`src/rtl/dlx_pkg.sv`:
```
// Shared encodings for the DLX memory/write-back path.
//   load_type_e : load extraction modes driven by the decode stage
//   WB_*        : bit positions inside the 2-bit write-back control field
package dlx_pkg;

  localparam int LOAD_TYPE_W = 3;
  localparam int WB_CTRL_W   = 2;

  // Write-back control bit indices.
  localparam int WB_REGWRITE = 0;
  localparam int WB_MEM2REG  = 1;

  // Load extraction modes; codes 101..111 are undefined and act as LW.
  typedef enum logic [LOAD_TYPE_W-1:0] {
    LW  = 3'b000,
    LB  = 3'b001,
    LBU = 3'b010,
    LH  = 3'b011,
    LHU = 3'b100
  } load_type_e;

  // True for the modes that sign-extend the extracted field.
  function automatic logic load_is_signed(input logic [LOAD_TYPE_W-1:0] lt);
    return (lt == LB) || (lt == LH);
  endfunction

endpackage

```
`src/rtl/load_aligner.sv`:
```
// Load aligner: picks the addressed byte/halfword out of a big-endian
// memory word and extends it to the full datapath width.
// Ports:
//   raw_i       - word returned by data memory
//   offset_i    - byte offset within the word (ALU result [1:0])
//   load_type_i - extraction mode (dlx_pkg::load_type_e encodings)
//   data_o      - extracted and extended value
// Purely combinational.
module load_aligner
  import dlx_pkg::*;
#(
  parameter int DATA_W = 32
) (
  input  logic [DATA_W-1:0]      raw_i,
  input  logic [1:0]             offset_i,
  input  logic [LOAD_TYPE_W-1:0] load_type_i,
  output logic [DATA_W-1:0]      data_o
);

  logic [7:0]  byte_sel;
  logic [15:0] half_sel;
  logic        sign_ext;

  // Big-endian: offset 0 addresses the most significant byte.
  always_comb begin
    byte_sel = raw_i[DATA_W-1 -: 8];
    case (offset_i)
      2'd0: byte_sel = raw_i[DATA_W-1  -: 8];
      2'd1: byte_sel = raw_i[DATA_W-9  -: 8];
      2'd2: byte_sel = raw_i[DATA_W-17 -: 8];
      2'd3: byte_sel = raw_i[DATA_W-25 -: 8];
      default: byte_sel = raw_i[DATA_W-1 -: 8];
    endcase
  end

  // Halfword loads ignore offset bit 0, so misaligned halves round down.
  always_comb begin
    half_sel = offset_i[1] ? raw_i[15:0] : raw_i[DATA_W-1 -: 16];
  end

  assign sign_ext = load_is_signed(load_type_i);

  always_comb begin
    data_o = raw_i;
    case (load_type_i)
      LB, LBU: data_o = {{(DATA_W-8){sign_ext & byte_sel[7]}}, byte_sel};
      LH, LHU: data_o = {{(DATA_W-16){sign_ext & half_sel[15]}}, half_sel};
      default: data_o = raw_i;
    endcase
  end

endmodule

```
`src/rtl/mem_wb_stage.sv`:
```
// MEM/WB pipeline register and write-back stage of the DLX pipeline.
// Latches the memory-stage results, aligns loaded data, and drives the
// register-bank write port and the forwarding unit. Counts retired
// instructions.
// Ports:
//   clock, reset       - rising-edge clock, async active-high reset
//   stall, flush       - hold contents / insert bubble (flush wins)
//   valid_in           - memory stage holds a real instruction
//   WB_control         - {mem_to_reg, reg_write}
//   load_type          - load extraction mode
//   data_from_mem      - data-memory read word
//   data_from_ALU      - ALU result (also the memory address)
//   reg_write          - destination register
//   wb_we/addr/data    - register-bank write port
//   valid_out          - stage holds a real instruction
//   retired_count      - retired-instruction counter (wraps silently)
module mem_wb_stage
  import dlx_pkg::*;
#(
  parameter int DATA_W = 32,
  parameter int REG_AW = 5,
  parameter int CNT_W  = 32
) (
  input  logic                   clock,
  input  logic                   reset,
  input  logic                   stall,
  input  logic                   flush,
  input  logic                   valid_in,
  input  logic [WB_CTRL_W-1:0]   WB_control,
  input  logic [LOAD_TYPE_W-1:0] load_type,
  input  logic [DATA_W-1:0]      data_from_mem,
  input  logic [DATA_W-1:0]      data_from_ALU,
  input  logic [REG_AW-1:0]      reg_write,
  output logic                   wb_we,
  output logic [REG_AW-1:0]      wb_addr,
  output logic [DATA_W-1:0]      wb_data,
  output logic                   valid_out,
  output logic [CNT_W-1:0]       retired_count
);

  logic                   valid_q, valid_d;
  logic [WB_CTRL_W-1:0]   ctrl_q, ctrl_d;
  logic [LOAD_TYPE_W-1:0] lt_q, lt_d;
  logic [DATA_W-1:0]      mem_q, mem_d;
  logic [DATA_W-1:0]      alu_q, alu_d;
  logic [REG_AW-1:0]      rd_q, rd_d;
  logic [CNT_W-1:0]       cnt_q, cnt_d;

  logic [DATA_W-1:0]      aligned;

  // Flush only needs to kill valid and control; the payload registers are
  // masked at the outputs whenever valid is low, so they simply hold.
  always_comb begin
    valid_d = valid_q;
    ctrl_d  = ctrl_q;
    lt_d    = lt_q;
    mem_d   = mem_q;
    alu_d   = alu_q;
    rd_d    = rd_q;
    cnt_d   = cnt_q;
    if (flush) begin
      valid_d = 1'b0;
      ctrl_d  = '0;
    end else if (!stall) begin
      valid_d = valid_in;
      ctrl_d  = WB_control;
      lt_d    = load_type;
      mem_d   = data_from_mem;
      alu_d   = data_from_ALU;
      rd_d    = reg_write;
      if (valid_in) begin
        cnt_d = cnt_q + CNT_W'(1);
      end
    end
  end

  always_ff @(posedge clock or posedge reset) begin
    if (reset) begin
      valid_q <= 1'b0;
      ctrl_q  <= '0;
      lt_q    <= '0;
      mem_q   <= '0;
      alu_q   <= '0;
      rd_q    <= '0;
      cnt_q   <= '0;
    end else begin
      valid_q <= valid_d;
      ctrl_q  <= ctrl_d;
      lt_q    <= lt_d;
      mem_q   <= mem_d;
      alu_q   <= alu_d;
      rd_q    <= rd_d;
      cnt_q   <= cnt_d;
    end
  end

  load_aligner #(
    .DATA_W (DATA_W)
  ) u_load_aligner (
    .raw_i       (mem_q),
    .offset_i    (alu_q[1:0]),
    .load_type_i (lt_q),
    .data_o      (aligned)
  );

  // Outputs depend on the latch registers only.
  assign valid_out     = valid_q;
  assign wb_we         = valid_q & ctrl_q[WB_REGWRITE] & (rd_q != '0);
  assign wb_addr       = valid_q ? rd_q : '0;
  assign wb_data       = !valid_q              ? '0 :
                         ctrl_q[WB_MEM2REG]    ? aligned : alu_q;
  assign retired_count = cnt_q;

endmodule
```
`config.mk`:
```
export PLATFORM = asap7
export DESIGN_NAME = mem_wb_stage
export DESIGN_NICKNAME = d
export VERILOG_FILES = /design/src/rtl/dlx_pkg.sv /design/src/rtl/load_aligner.sv /design/src/rtl/mem_wb_stage.sv
export SDC_FILE = /design/constraint.sdc
export NUM_CORES = 1
export LEC_CHECK = 0
export ABC_AREA = 1
export BUFFER_PORTS_ARGS = -buffer_cell BUFx4_ASAP7_75t_R
export CORE_MARGIN = 2
export CORE_UTILIZATION = 45
export CORNER = BC
export CTS_BUF_LIST = BUFx8_ASAP7_75t_R
export DETAILED_ROUTE_END_ITERATION = 16
export PLACE_DENSITY = 0.78
export SLEW_MARGIN = 20
export SYNTH_ARGS = -nofsm -noshare
export SYNTH_HDL_FRONTEND = slang
export SYNTH_SLANG_ARGS = --single-unit
```
`constraint.sdc`:
```
# times in ps, capacitances in fF
create_clock -name clock -period 394 [get_ports clock]
set_clock_uncertainty 5 [all_clocks]
set_input_delay 19.7 -clock clock [delete_from_list [all_inputs] [get_ports clock]]
set_output_delay 19.7 -clock clock [all_outputs]
set_load 1 [all_outputs]
```
==> flow_summary_export.csv, run 1 <==
group,metric,value,unit
run_status,status,"completed",
timing,whs,0.788,ps
die,chipWidth,18.6,µm
clock_network,clockRootBuffer,"BUFx8_ASAP7_75t_R",
synth,synthTopCellsByArea,"DFFASRHQNx1_ASAP7_75t_R, NOR2x1_ASAP7_75t_R, AO21x1_ASAP7_75t_R",
worst_setup_path,critical_path_class,"register to primary output",
final_layout,layout.nets,1129,
placed_design,io_buffers,149,
clock_network,tritoncts.num_buffers,9,
die,floorplan.die.height,18.6,µm
pwr,internal_power,0.719,mW
timing,timing.final.crit_share,0.848,
worst_setup_path,worstPathMaxFanout,27,
final_layout,nFillCells,1061,
timing,fmax,2.99,GHz
pwr,power_frac_seq,0.406,
pwr,maximum_vdd_ir_drop,2990,µV
final_layout,post_route_cells_drive_above_1_share,0.334,
die,ioPinCount,150,
final_layout,n_antenna_cell,0,
timing,fin_setup_tns,0,ps
clock_network,tritoncts,"done",
timing,final-max-slew-violation-count,0,
final_layout,multi_input_area,48.6,µm²
final_layout,seq_area,40.6,µm²
drt,remaining_drc_errors,0,
worst_setup_path,worst_ep_required_time,369,ps
drt,ant_nets,0,
pwr,switching_share,0.357,
global_routing,grt.overflow.total,0,
clock_network,worst_skew_pair.late_latency,44,ps
placed_design,detailedPlacementHpwl,1820,µm
clock_network,ctsResizeCount,0,
drt,via_per_inst,6.38,
pwr,power.clock.fraction,0.254,
timing,timing_worst_slew_pin_value,303,ps
global_routing,global_route.usage.total,0.0819,
synth,synthesis.area_per_instance,0.136,µm²
synth,synth.ff_latch_count,107,
clock_network,cts.clk_slew.worst_paths,16,ps
worst_setup_path,setup.worst_path.start_class,"register",
die,placement_rows,53,
pwr,p_per_cell_area,8800,nW/µm²
drt,drt-pass1-iter-count,4,
clock_network,ctsLongestPathBuffers,2,
synth,synth_cell_type_count,33,
min_path,timing.hold.worst.class,"input pin to register",
clock_network,clock_sink_count,107,
timing,maxSlewHeadroom,0.0527,
timing,rsz_0062_raised_after_global_routing,"false",
synth,syn_area,96.5,µm²
worst_setup_path,worst_path_dominant_cell_family,"compound AO/OA/AOI/OAI gates",
synth,synthesis.yosys.warnings,1,
global_routing,maximum_number_of_pins_on_one_net_before_global_route_repair,138,
placed_design,placer_congestion,0.577,
global_routing,number_of_global_route_vias_before_repair,6834,
worst_setup_path,path_common_cell,"AOI21x1_ASAP7_75t_R",
worst_setup_path,end_kind,"primary output",
worst_setup_path,critPathSlowestCell,"DFFASRHQNx1_ASAP7_75t_R",
worst_setup_path,timing.critical_path.cells,"INVx11, NAND2x2, AO21x1, OAI21x1, AND2x4, AOI21x1, AOI21x1, BUFx4",
synth,yosysSeqAreaShare,0.420,
die,design.core.area,209,µm²
pwr,p_leak,63.5,nW
drt,totalWireLength,2370,µm
worst_setup_path,critical-path-max-stage-delay,80,ps
timing,setup_violations,0,
pwr,power.combinational.fraction,0.340,
synth,postSynthCellCount,711,
synth,synth.largest_area_cell,"DFFASRHQNx1_ASAP7_75t_R",
timing,hold_violations,0,
drt,vias,7405,
flow_run,timing.max_cap.violations,0,
worst_setup_path,critical_path_buf_inv_count,2,
global_routing,grt_pass1_wl,3630,µm
drt,detail_route.wl_per_cell,2.04,µm
drt,initialDrtViolationCount,150,
clock_network,cts-htree-levels,3,
timing,layout_min_cycle_time,334,ps
die,initial_utilization,0.462,
die,die_area,348,µm²
worst_setup_path,arrival,309,ps
synth,synth_top_area_frac,0.420,
pwr,p_sw,0.399,mW
final_layout,area.growth.synth_to_final,31.7,%
## cell type report
| cell class | count | share of cell area |
|---|---|---|
| well taps | 106 | 0.0243 |
| inverters | 95 | 0.0348 |
| clock buffers | 12 | 0.0165 |
| flip-flops and latches | 107 | 0.319 |
| tie cells | 107 | 0.0368 |
| multi-input cells | 471 | 0.382 |
| repair buffers | 259 | 0.184 |
| clock inverters | 4 | 0.00229 |
## cells by family (layout without fill, tap and decap cells)
group,Yosys count,after routing,synth area share
compound gates,213,213,0.238
xor+xnor,23,23,0.0382
buf+inv,132,370,0.0763
flops,107,107,0.420
other cells,1,107,0.000453
simple gates,235,235,0.226
## flip-flops by register name, indices dropped and copies added (netlist names)
signal and cells:
retired_count 32, alu_q 32, ctrl_q 2, valid_out 1, rd_q 5, mem_q 32, lt_q 3
## cell usage after synthesis (all sizes together)
cell and instances:
TIEHI 1, AO22 2, AND2 13, AND3 14, INV 95, AO21 91
OAI22 3, AOI22 1, AND4 4, OA21 26, XOR2 23, AOI21 62
AOI211 5, DFFASRHQN 107, NAND3 2, OR3 1, BUF 37, AOI221 8
NOR3 8, OA22 1, NOR2 141, OR4 1, OAI21 14, NAND2 51
## final timing paths
| path | startpoint | endpoint | slack [ps] | cells past startpoint |
|---|---|---|---|---|
| setup reg to reg | retired_count[4] | retired_count[18] | 179 | 6 |
| hold / removal | data_from_mem[27] | mem_q[27] | 0.8 | 3 |
| min in group asynchronous | reset | alu_q[29] | 8 | 2 |
| setup / recovery | alu_q[1] | wb_data[25] | 60 | 8 |
| max in group asynchronous | reset | alu_q[10] | 284 | 3 |
| hold reg to reg | retired_count[30] | retired_count[30] | 34 | 1 |
## power by group through the flow
stage	clock network, mW	registers (mW)	logic (mW)
after floorplan	0	0.446	0.278
final	0.284	0.454	0.380
after detailed placement	0	0.461	0.356
after global placement	0	0.461	0.354
after CTS	0.287	0.454	0.377
after global routing	0.297	0.458	0.399
## placed cells by master, fill, tap and decap left out, types with 8 or more instances in the layout
cell / count
OAI21x1_ASAP7_75t_R: 14
BUFx2_ASAP7_75t_R: 105
BUFx8_ASAP7_75t_R: 12
AND2x2_ASAP7_75t_R: 12
XOR2x2_ASAP7_75t_R: 23
AOI21x1_ASAP7_75t_R: 62
AND3x1_ASAP7_75t_R: 14
INVx1_ASAP7_75t_R: 88
BUFx4_ASAP7_75t_R: 149
OA21x2_ASAP7_75t_R: 26
DFFASRHQNx1_ASAP7_75t_R: 107
NOR2x1_ASAP7_75t_R: 139
AOI221x1_ASAP7_75t_R: 8
AO21x1_ASAP7_75t_R: 91
NAND2x1_ASAP7_75t_R: 47
TIEHIx1_ASAP7_75t_R: 107
## stage by stage
stage / std cells / cell area, µm² / utilization / setup WS [ps] / total power, mW
3_5_place_dp: 1040 / 117 / 0.561 / 111 / 0.818
3_3_place_gp: 1040 / 117 / 0.561 / 112 / 0.815
6_report: 1161 / 127 / 0.609 / 59.8 / 1.12
2_1_floorplan: 817 / 101 / - / 172 / 0.723
5_1_grt: 1161 / 127 / 0.609 / 47.5 / 1.15
4_1_cts: 1145 / 126 / 0.603 / 61.9 / 1.12
## worst min-delay path, stage by stage
cell and delay, ps:
BUFx2_ASAP7_75t_R 11, BUFx4_ASAP7_75t_R 17, AO21x1_ASAP7_75t_R 15
## repair_timing
action                                 CTS  global route
hold buffers                            89            16
setup buffers                            0             0
endpoints found under the hold margin   74            16
## per-layer routing
layer | GRT usage | routed length, µm | vias to the layer above
M7 | 0 | 0 | -
M2 | 0.162 | 783 | 4037
M3 | 0.171 | 1200 | 427
M1 | - | - | 2849
M4 | 0.0400 | 268 | 92
M5 | 0.0278 | 123 | 0
M6 | 0 | 0 | 0
(Power assumes the default switching activity.)
==> run 2: changes to the inputs <==
--- a/config.mk
+++ b/config.mk
@@ -12,7 +12,7 @@
 export CORNER = BC
 export CTS_BUF_LIST = BUFx8_ASAP7_75t_R
 export DETAILED_ROUTE_END_ITERATION = 16
-export PLACE_DENSITY = 0.78
+export PLACE_DENSITY = 0.8
 export SLEW_MARGIN = 20
 export SYNTH_ARGS = -nofsm -noshare
 export SYNTH_HDL_FRONTEND = slang
==> constraint.sdc (replaced) <==
# times in ps, capacitances in fF
create_clock -name clock -period 300 [get_ports clock]
set_clock_uncertainty 5 [all_clocks]
set_input_delay 15 -clock clock [delete_from_list [all_inputs] [get_ports clock]]
set_output_delay 15 -clock clock [all_outputs]
set_load 1 [all_outputs]
==> run 2 against run 1 <==
Non-clock buffer count up 51. Clock-buffer cell count down 2. First-iteration DRC count down 6.0%. Final cell count up 4.2%. Sequential power up 30%. Sequential share of layout area down 0.87 points. Hold slack better by 2.6 ps. Register-to-register slack worse by 94 ps. Clock power up 17%. Utilization up 1.7 points. Largest cell class unchanged. Highest routed layer unchanged.
==> flow_summary_export.csv, run 2 (synthesis results as in run 1) <==
group,metric,value,unit
final_layout,design_area,131,µm²
global_routing,maximum_number_of_pins_on_one_net_before_global_route_repair,138,
timing,fmax,3.50,GHz
timing,fin_setup_tns,0,ps
clock_network,clockRootBuffer,"BUFx8_ASAP7_75t_R",
die,design.core.area,209,µm²
pwr,p_sw,0.521,mW
placed_design,placer_congestion,0.550,
worst_setup_path,setup.worst_path.start_class,"register",
pwr,maximum_vdd_ir_drop,5230,µV
clock_network,worst_skew_pair.late_latency,44,ps
global_routing,number_of_global_route_vias_before_repair,7222,
final_layout,post_route_cells_drive_above_1_share,0.363,
placed_design,detailedPlacementHpwl,1830,µm
pwr,power.combinational.fraction,0.360,
placed_design,io_buffers,149,
pwr,internal_power,0.925,mW
timing,layout_min_cycle_time,285,ps
clock_network,cts.clk_slew.worst_paths,15,ps
die,ioPinCount,150,
timing,maxSlewHeadroom,0.336,
worst_setup_path,path_common_cell,"AOI21x1_ASAP7_75t_R",
pwr,switching_share,0.360,
worst_setup_path,critical-path-max-stage-delay,46,ps
timing,whs,3.43,ps
drt,initialDrtViolationCount,141,
die,initial_utilization,0.462,
clock_network,ctsLongestPathBuffers,2,
timing,timing_worst_slew_pin_value,212,ps
final_layout,n_antenna_cell,0,
pwr,power.clock.fraction,0.230,
min_path,holdCritStartpoint,"stall",
clock_network,cts-htree-levels,3,
die,floorplan.die.height,18.6,µm
global_routing,grt_pass1_wl,3780,µm
clock_network,clock_sink_count,107,
drt,totalWireLength,2430,µm
worst_setup_path,worst_path_dominant_cell_family,"buffers and inverters",
drt,vias,7627,
final_layout,mostFrequentLayoutCell,"BUFx2_ASAP7_75t_R",
clock_network,tritoncts.num_buffers,9,
pwr,p_leak,65.8,nW
pwr,power_frac_seq,0.409,
drt,remaining_drc_errors,0,
worst_setup_path,end_kind,"primary output",
timing,setup_violations,0,
worst_setup_path,critical_path_buf_inv_count,4,
timing,rsz_0062_raised_after_global_routing,"false",
drt,via_per_inst,6.30,
flow_run,timing.max_cap.violations,0,
global_routing,grt.overflow.total,0,
placed_design,placement.cell_area,117,µm²
clock_network,tritoncts,"done",
die,die_area,348,µm²
timing,hold_violations,0,
worst_setup_path,worstPathMaxFanout,27,
worst_setup_path,critical_path_class,"register to primary output",
final_layout,nFillCells,1055,
die,placement_rows,53,
final_layout,area.growth.synth_to_final,35.4,%
timing,timing.final.crit_share,0.951,
drt,detail_route.wl_per_cell,2.01,µm
placed_design,pre_cts_slack,42.3,ps
worst_setup_path,worst_ep_required_time,280,ps
run_status,status,"completed",
final_layout,layout.nets,1180,
worst_setup_path,timing.rr.start,"retired_count[0]",
worst_setup_path,timing.critical_path.cells,"BUFx6f, INVx11, NAND2x2, AO21x1, OAI21x1, AND2x4, AOI21x1, BUFx3, AOI21x1, BUFx4",
drt,drt-pass1-iter-count,4,
worst_setup_path,arrival,265,ps
timing,final-max-slew-violation-count,0,
die,chipWidth,18.6,µm
pwr,p_per_cell_area,11100,nW/µm²
drt,ant_nets,0,
final_layout,layout.cells.most_common_list,"BUFx2_ASAP7_75t_R, BUFx4_ASAP7_75t_R, NOR2x1_ASAP7_75t_R",
global_routing,global_route.usage.total,0.0849,
worst_setup_path,timing.critical_path.from,"alu_q[1]",
min_path,timing.hold.worst.class,"input pin to register",
timing,setup_ws,14.6,ps
final_layout,final_core_util,0.626,
worst_setup_path,critPathSlowestCell,"DFFASRHQNx1_ASAP7_75t_R",
run 2: final timing paths:
path                                endpoint  slack (ps)  depth (start not counted)
setup / recovery                 wb_data[21]          15                         10
hold / removal             retired_count[29]           3                          3
setup reg to reg           retired_count[18]          85                          6
hold reg to reg            retired_count[30]          34                          1
max in group asynchronous   retired_count[0]         203                          5
min in group asynchronous  retired_count[27]          10                          4
run 2: routing by layer:
metal,wire length (µm),GRT usage,vias up
M1,-,-,2949
M2,811,0.169,4153
M3,1220,0.179,429
M4,264,0.0379,96
M5,129,0.0280,0
M6,0,0,0
M7,0,0,-
run 2: stage by stage:
stage / total power, mW / std cells
final: 1.45 / 1210
after global routing: 1.49 / 1210
after CTS: 1.45 / 1210
after detailed placement: 1.08 / 1042
after global placement: 1.07 / 1042
after floorplan: 0.950 / 817
run 2: timing repair:
action / CTS / global route
endpoints found under the hold margin: 99 / 0
setup endpoints to repair: 16 / 0
setup buffers: 2 / 0
hold buffers: 152 / 0
resized for setup: 0 / 0
run 2: tightest hold or removal path, cell delays in order:
cell and delay, ps:
BUFx4_ASAP7_75t_R 18, NOR3x2_ASAP7_75t_R 18, OAI21x1_ASAP7_75t_R 9
run 2: power by group through the flow:
stage	sequential, mW	combinational, mW	clock, mW
after floorplan	0.585	0.365	0
after global placement	0.603	0.468	0
after detailed placement	0.604	0.471	0
after CTS	0.592	0.521	0.336
after global routing	0.597	0.546	0.349
final	0.592	0.521	0.333
run 2: layout make-up:
class | count | area [µm²] | share of cell area
multi-input cells | 471 | 48.6 | 0.372
flip-flops and latches | 107 | 40.6 | 0.311
repair buffers | 310 | 27.3 | 0.209
tie cells | 107 | 4.68 | 0.0358
inverters | 95 | 4.42 | 0.0338
well taps | 106 | 3.09 | 0.0237
clock buffers | 10 | 1.75 | 0.0134
clock inverters | 4 | 0.233 | 0.00179
==> run 3: changes to the inputs <==
==> constraint.sdc (replaced) <==
# times in ps, capacitances in fF
create_clock -name clock -period 257 [get_ports clock]
set_clock_uncertainty 5 [all_clocks]
set_input_delay 12.85 -clock clock [delete_from_list [all_inputs] [get_ports clock]]
set_output_delay 12.85 -clock clock [all_outputs]
set_load 1 [all_outputs]
==> run 3 against run 2 <==
Clock power is 15% higher. Largest power group unchanged. Via count is 1.2% higher. Final area is 1.6% higher. Die area stayed put. Combinational power is 22% higher. Hold slack worse by 2.3 ps. Power is 18% higher. First-iteration DRC count is 43% higher.
==> flow_summary_export.csv, run 3 (synthesis results as in run 1) <==
group,metric,value,unit
run_status,status,"completed",
drt,vias,7722,
drt,remaining_drc_errors,0,
clock_network,cts-htree-levels,3,
global_routing,maximum_number_of_pins_on_one_net_before_global_route_repair,99,
die,die_area,348,µm²
worst_setup_path,critPathSlowestCell,"DFFASRHQNx1_ASAP7_75t_R",
timing,maxSlewHeadroom,0.470,
placed_design,io_buffers,149,
pwr,power.combinational.fraction,0.373,
worst_setup_path,timing.critical_path.cells,"BUFx6f, INVx11, NAND2x2, AO21x1, OAI21x1, AND2x4, AOI21x1, BUFx6f, AOI21x1, BUFx4",
worst_setup_path,arrival,234,ps
pwr,total_power_consumption,1.71,mW
die,floorplan.die.height,18.6,µm
pwr,power_frac_seq,0.402,
clock_network,cts.clk_slew.worst_paths,15,ps
worst_setup_path,end_kind,"primary output",
die,initial_utilization,0.462,
placed_design,placer_congestion,0.573,
global_routing,number_of_global_route_vias_before_repair,7304,
timing,hold_violations,0,
timing,fmax,3.97,GHz
clock_network,tritoncts,"done",
global_routing,global_route.usage.total,0.0860,
min_path,timing.hold.worst.class,"input pin to async pin",
worst_setup_path,critical_path_class,"register to primary output",
worst_setup_path,rr_worst_depth,6,
timing,final-max-slew-violation-count,0,
timing,timing_worst_slew_pin_value,170,ps
pwr,maximum_vdd_ir_drop,4580,µV
timing,timing.final.crit_share,0.980,
die,design.core.area,209,µm²
worst_setup_path,worst_ep_required_time,239,ps
die,chipWidth,18.6,µm
global_routing,grt_pass1_wl,3840,µm
timing,rsz_0062_raised_after_global_routing,"true",
drt,detail_route.wl_per_cell,2.03,µm
timing,layout_min_cycle_time,252,ps
clock_network,clockRootBuffer,"BUFx8_ASAP7_75t_R",
clock_network,ctsLongestPathBuffers,2,
pwr,p_leak,68.0,nW
pwr,switching_share,0.366,
placed_design,detailedPlacementHpwl,1870,µm
pwr,p_sw,0.625,mW
final_layout,layout.nets,1199,
final_layout,mostFrequentLayoutCell,"BUFx2_ASAP7_75t_R",
clock_network,worst_skew_pair.late_latency,45,ps
worst_setup_path,timing.rr.start,"retired_count[4]",
drt,drt-pass1-iter-count,4,
pwr,power.clock.fraction,0.225,
final_layout,n_antenna_cell,0,
drt,via_per_inst,6.28,
worst_setup_path,worst_reg2reg_path_endpoint,"retired_count[18]",
worst_setup_path,reg2reg_setup_slack,41,ps
drt,totalWireLength,2500,µm
die,ioPinCount,150,
timing,fin_setup_tns,0,ps
worst_setup_path,setup.worst_path.start_class,"register",
clock_network,tritoncts.num_buffers,9,
worst_setup_path,critical-path-max-stage-delay,43,ps
global_routing,grt.overflow.total,0,
worst_setup_path,timing.critical_path.from,"alu_q[1]",
die,placement_rows,53,
final_layout,area.growth.synth_to_final,37.6,%
final_layout,layout.cells.most_common_list,"BUFx2_ASAP7_75t_R, NOR2x1_ASAP7_75t_R, BUFx4_ASAP7_75t_R",
pwr,p_per_cell_area,12900,nW/µm²
pwr,internal_power,1.08,mW
final_layout,nFillCells,1053,
clock_network,clock_sink_count,107,
worst_setup_path,worstPathMaxFanout,8,
timing,setup_violations,0,
drt,ant_nets,0,
flow_run,timing.max_cap.violations,0,
drt,initialDrtViolationCount,202,
final_layout,post_route_cells_drive_above_1_share,0.375,
run 3: metrics by stage:
stage          std cells  cell area, µm²  worst slack [ps]  hold WS [ps]  utilization
3_5_place_dp        1047             118              26.9          28.4        0.564
4_1_cts             1222             132             0.663          3.77        0.631
3_3_place_gp        1047             118              30.5          28.2        0.564
2_1_floorplan        817             101              42.0          10.8            -
6_report            1230             133              5.03          1.14        0.636
5_1_grt             1230             133             -1.27          2.17        0.636
run 3: worst max-delay path by stage:
stage	end	slack [ps]	cells after the start
2_1_floorplan	alu_q[0]	42	1
5_1_grt	wb_data[25]	-1	10
3_3_place_gp	wb_data[25]	31	10
3_5_place_dp	wb_data[23]	27	10
4_1_cts	wb_data[31]	0.7	10
6_report	wb_data[17]	5	10
run 3: what timing repair did:
| action | in CTS | in global routing |
|---|---|---|
| resized for setup | 10 | 19 |
| setup buffers | 4 | 8 |
| endpoints found under the setup margin | 28 | 21 |
| cloned | 2 | 0 |
| hold buffers | 154 | 0 |
| pin swaps | 1 | 15 |
| endpoints found under the hold margin | 108 | 0 |
run 3: worst max-delay path: cells and delay by family (launching register included):
kind | cells | cell delay [ps]
and+or+nand+nor | 2 | 27
AOI/OAI and AO/OA | 4 | 51
DFF | 1 | 43
buffers and inverters | 4 | 65
run 3: power groups by stage:
| stage | registers (mW) | logic (mW) | clock network, mW |
|---|---|---|---|
| 6_report | 0.687 | 0.638 | 0.384 |
| 5_1_grt | 0.692 | 0.667 | 0.406 |
| 4_1_cts | 0.689 | 0.623 | 0.391 |
| 3_5_place_dp | 0.701 | 0.557 | 0 |
| 3_3_place_gp | 0.701 | 0.552 | 0 |
| 2_1_floorplan | 0.683 | 0.426 | 0 |
run 3: cell type report:
class	count	area, µm²	area share
Multi-Input combinational cell	471	48.6	0.366
Sequential cell	107	40.6	0.306
Timing Repair Buffer	328	29.3	0.221
Tie cell	107	4.68	0.0353
Inverter	95	4.42	0.0333
Tap cell	106	3.09	0.0233
Clock buffer	9	1.57	0.0119
Clock inverter	6	0.408	0.00308
Timing Repair inverter	1	0.0875	0.000659
run 3: routing by layer:
layer  share of wire  wire, µm  track usage  vias to the layer above
M7                 0         0            0                        -
M6                 0         0            0                        0
M5             0.046       116       0.0257                        0
M4              0.11       271       0.0389                       98
M3              0.52      1300        0.186                      472
M2              0.33       814        0.168                     4164
M1                 -         -            -                     2988
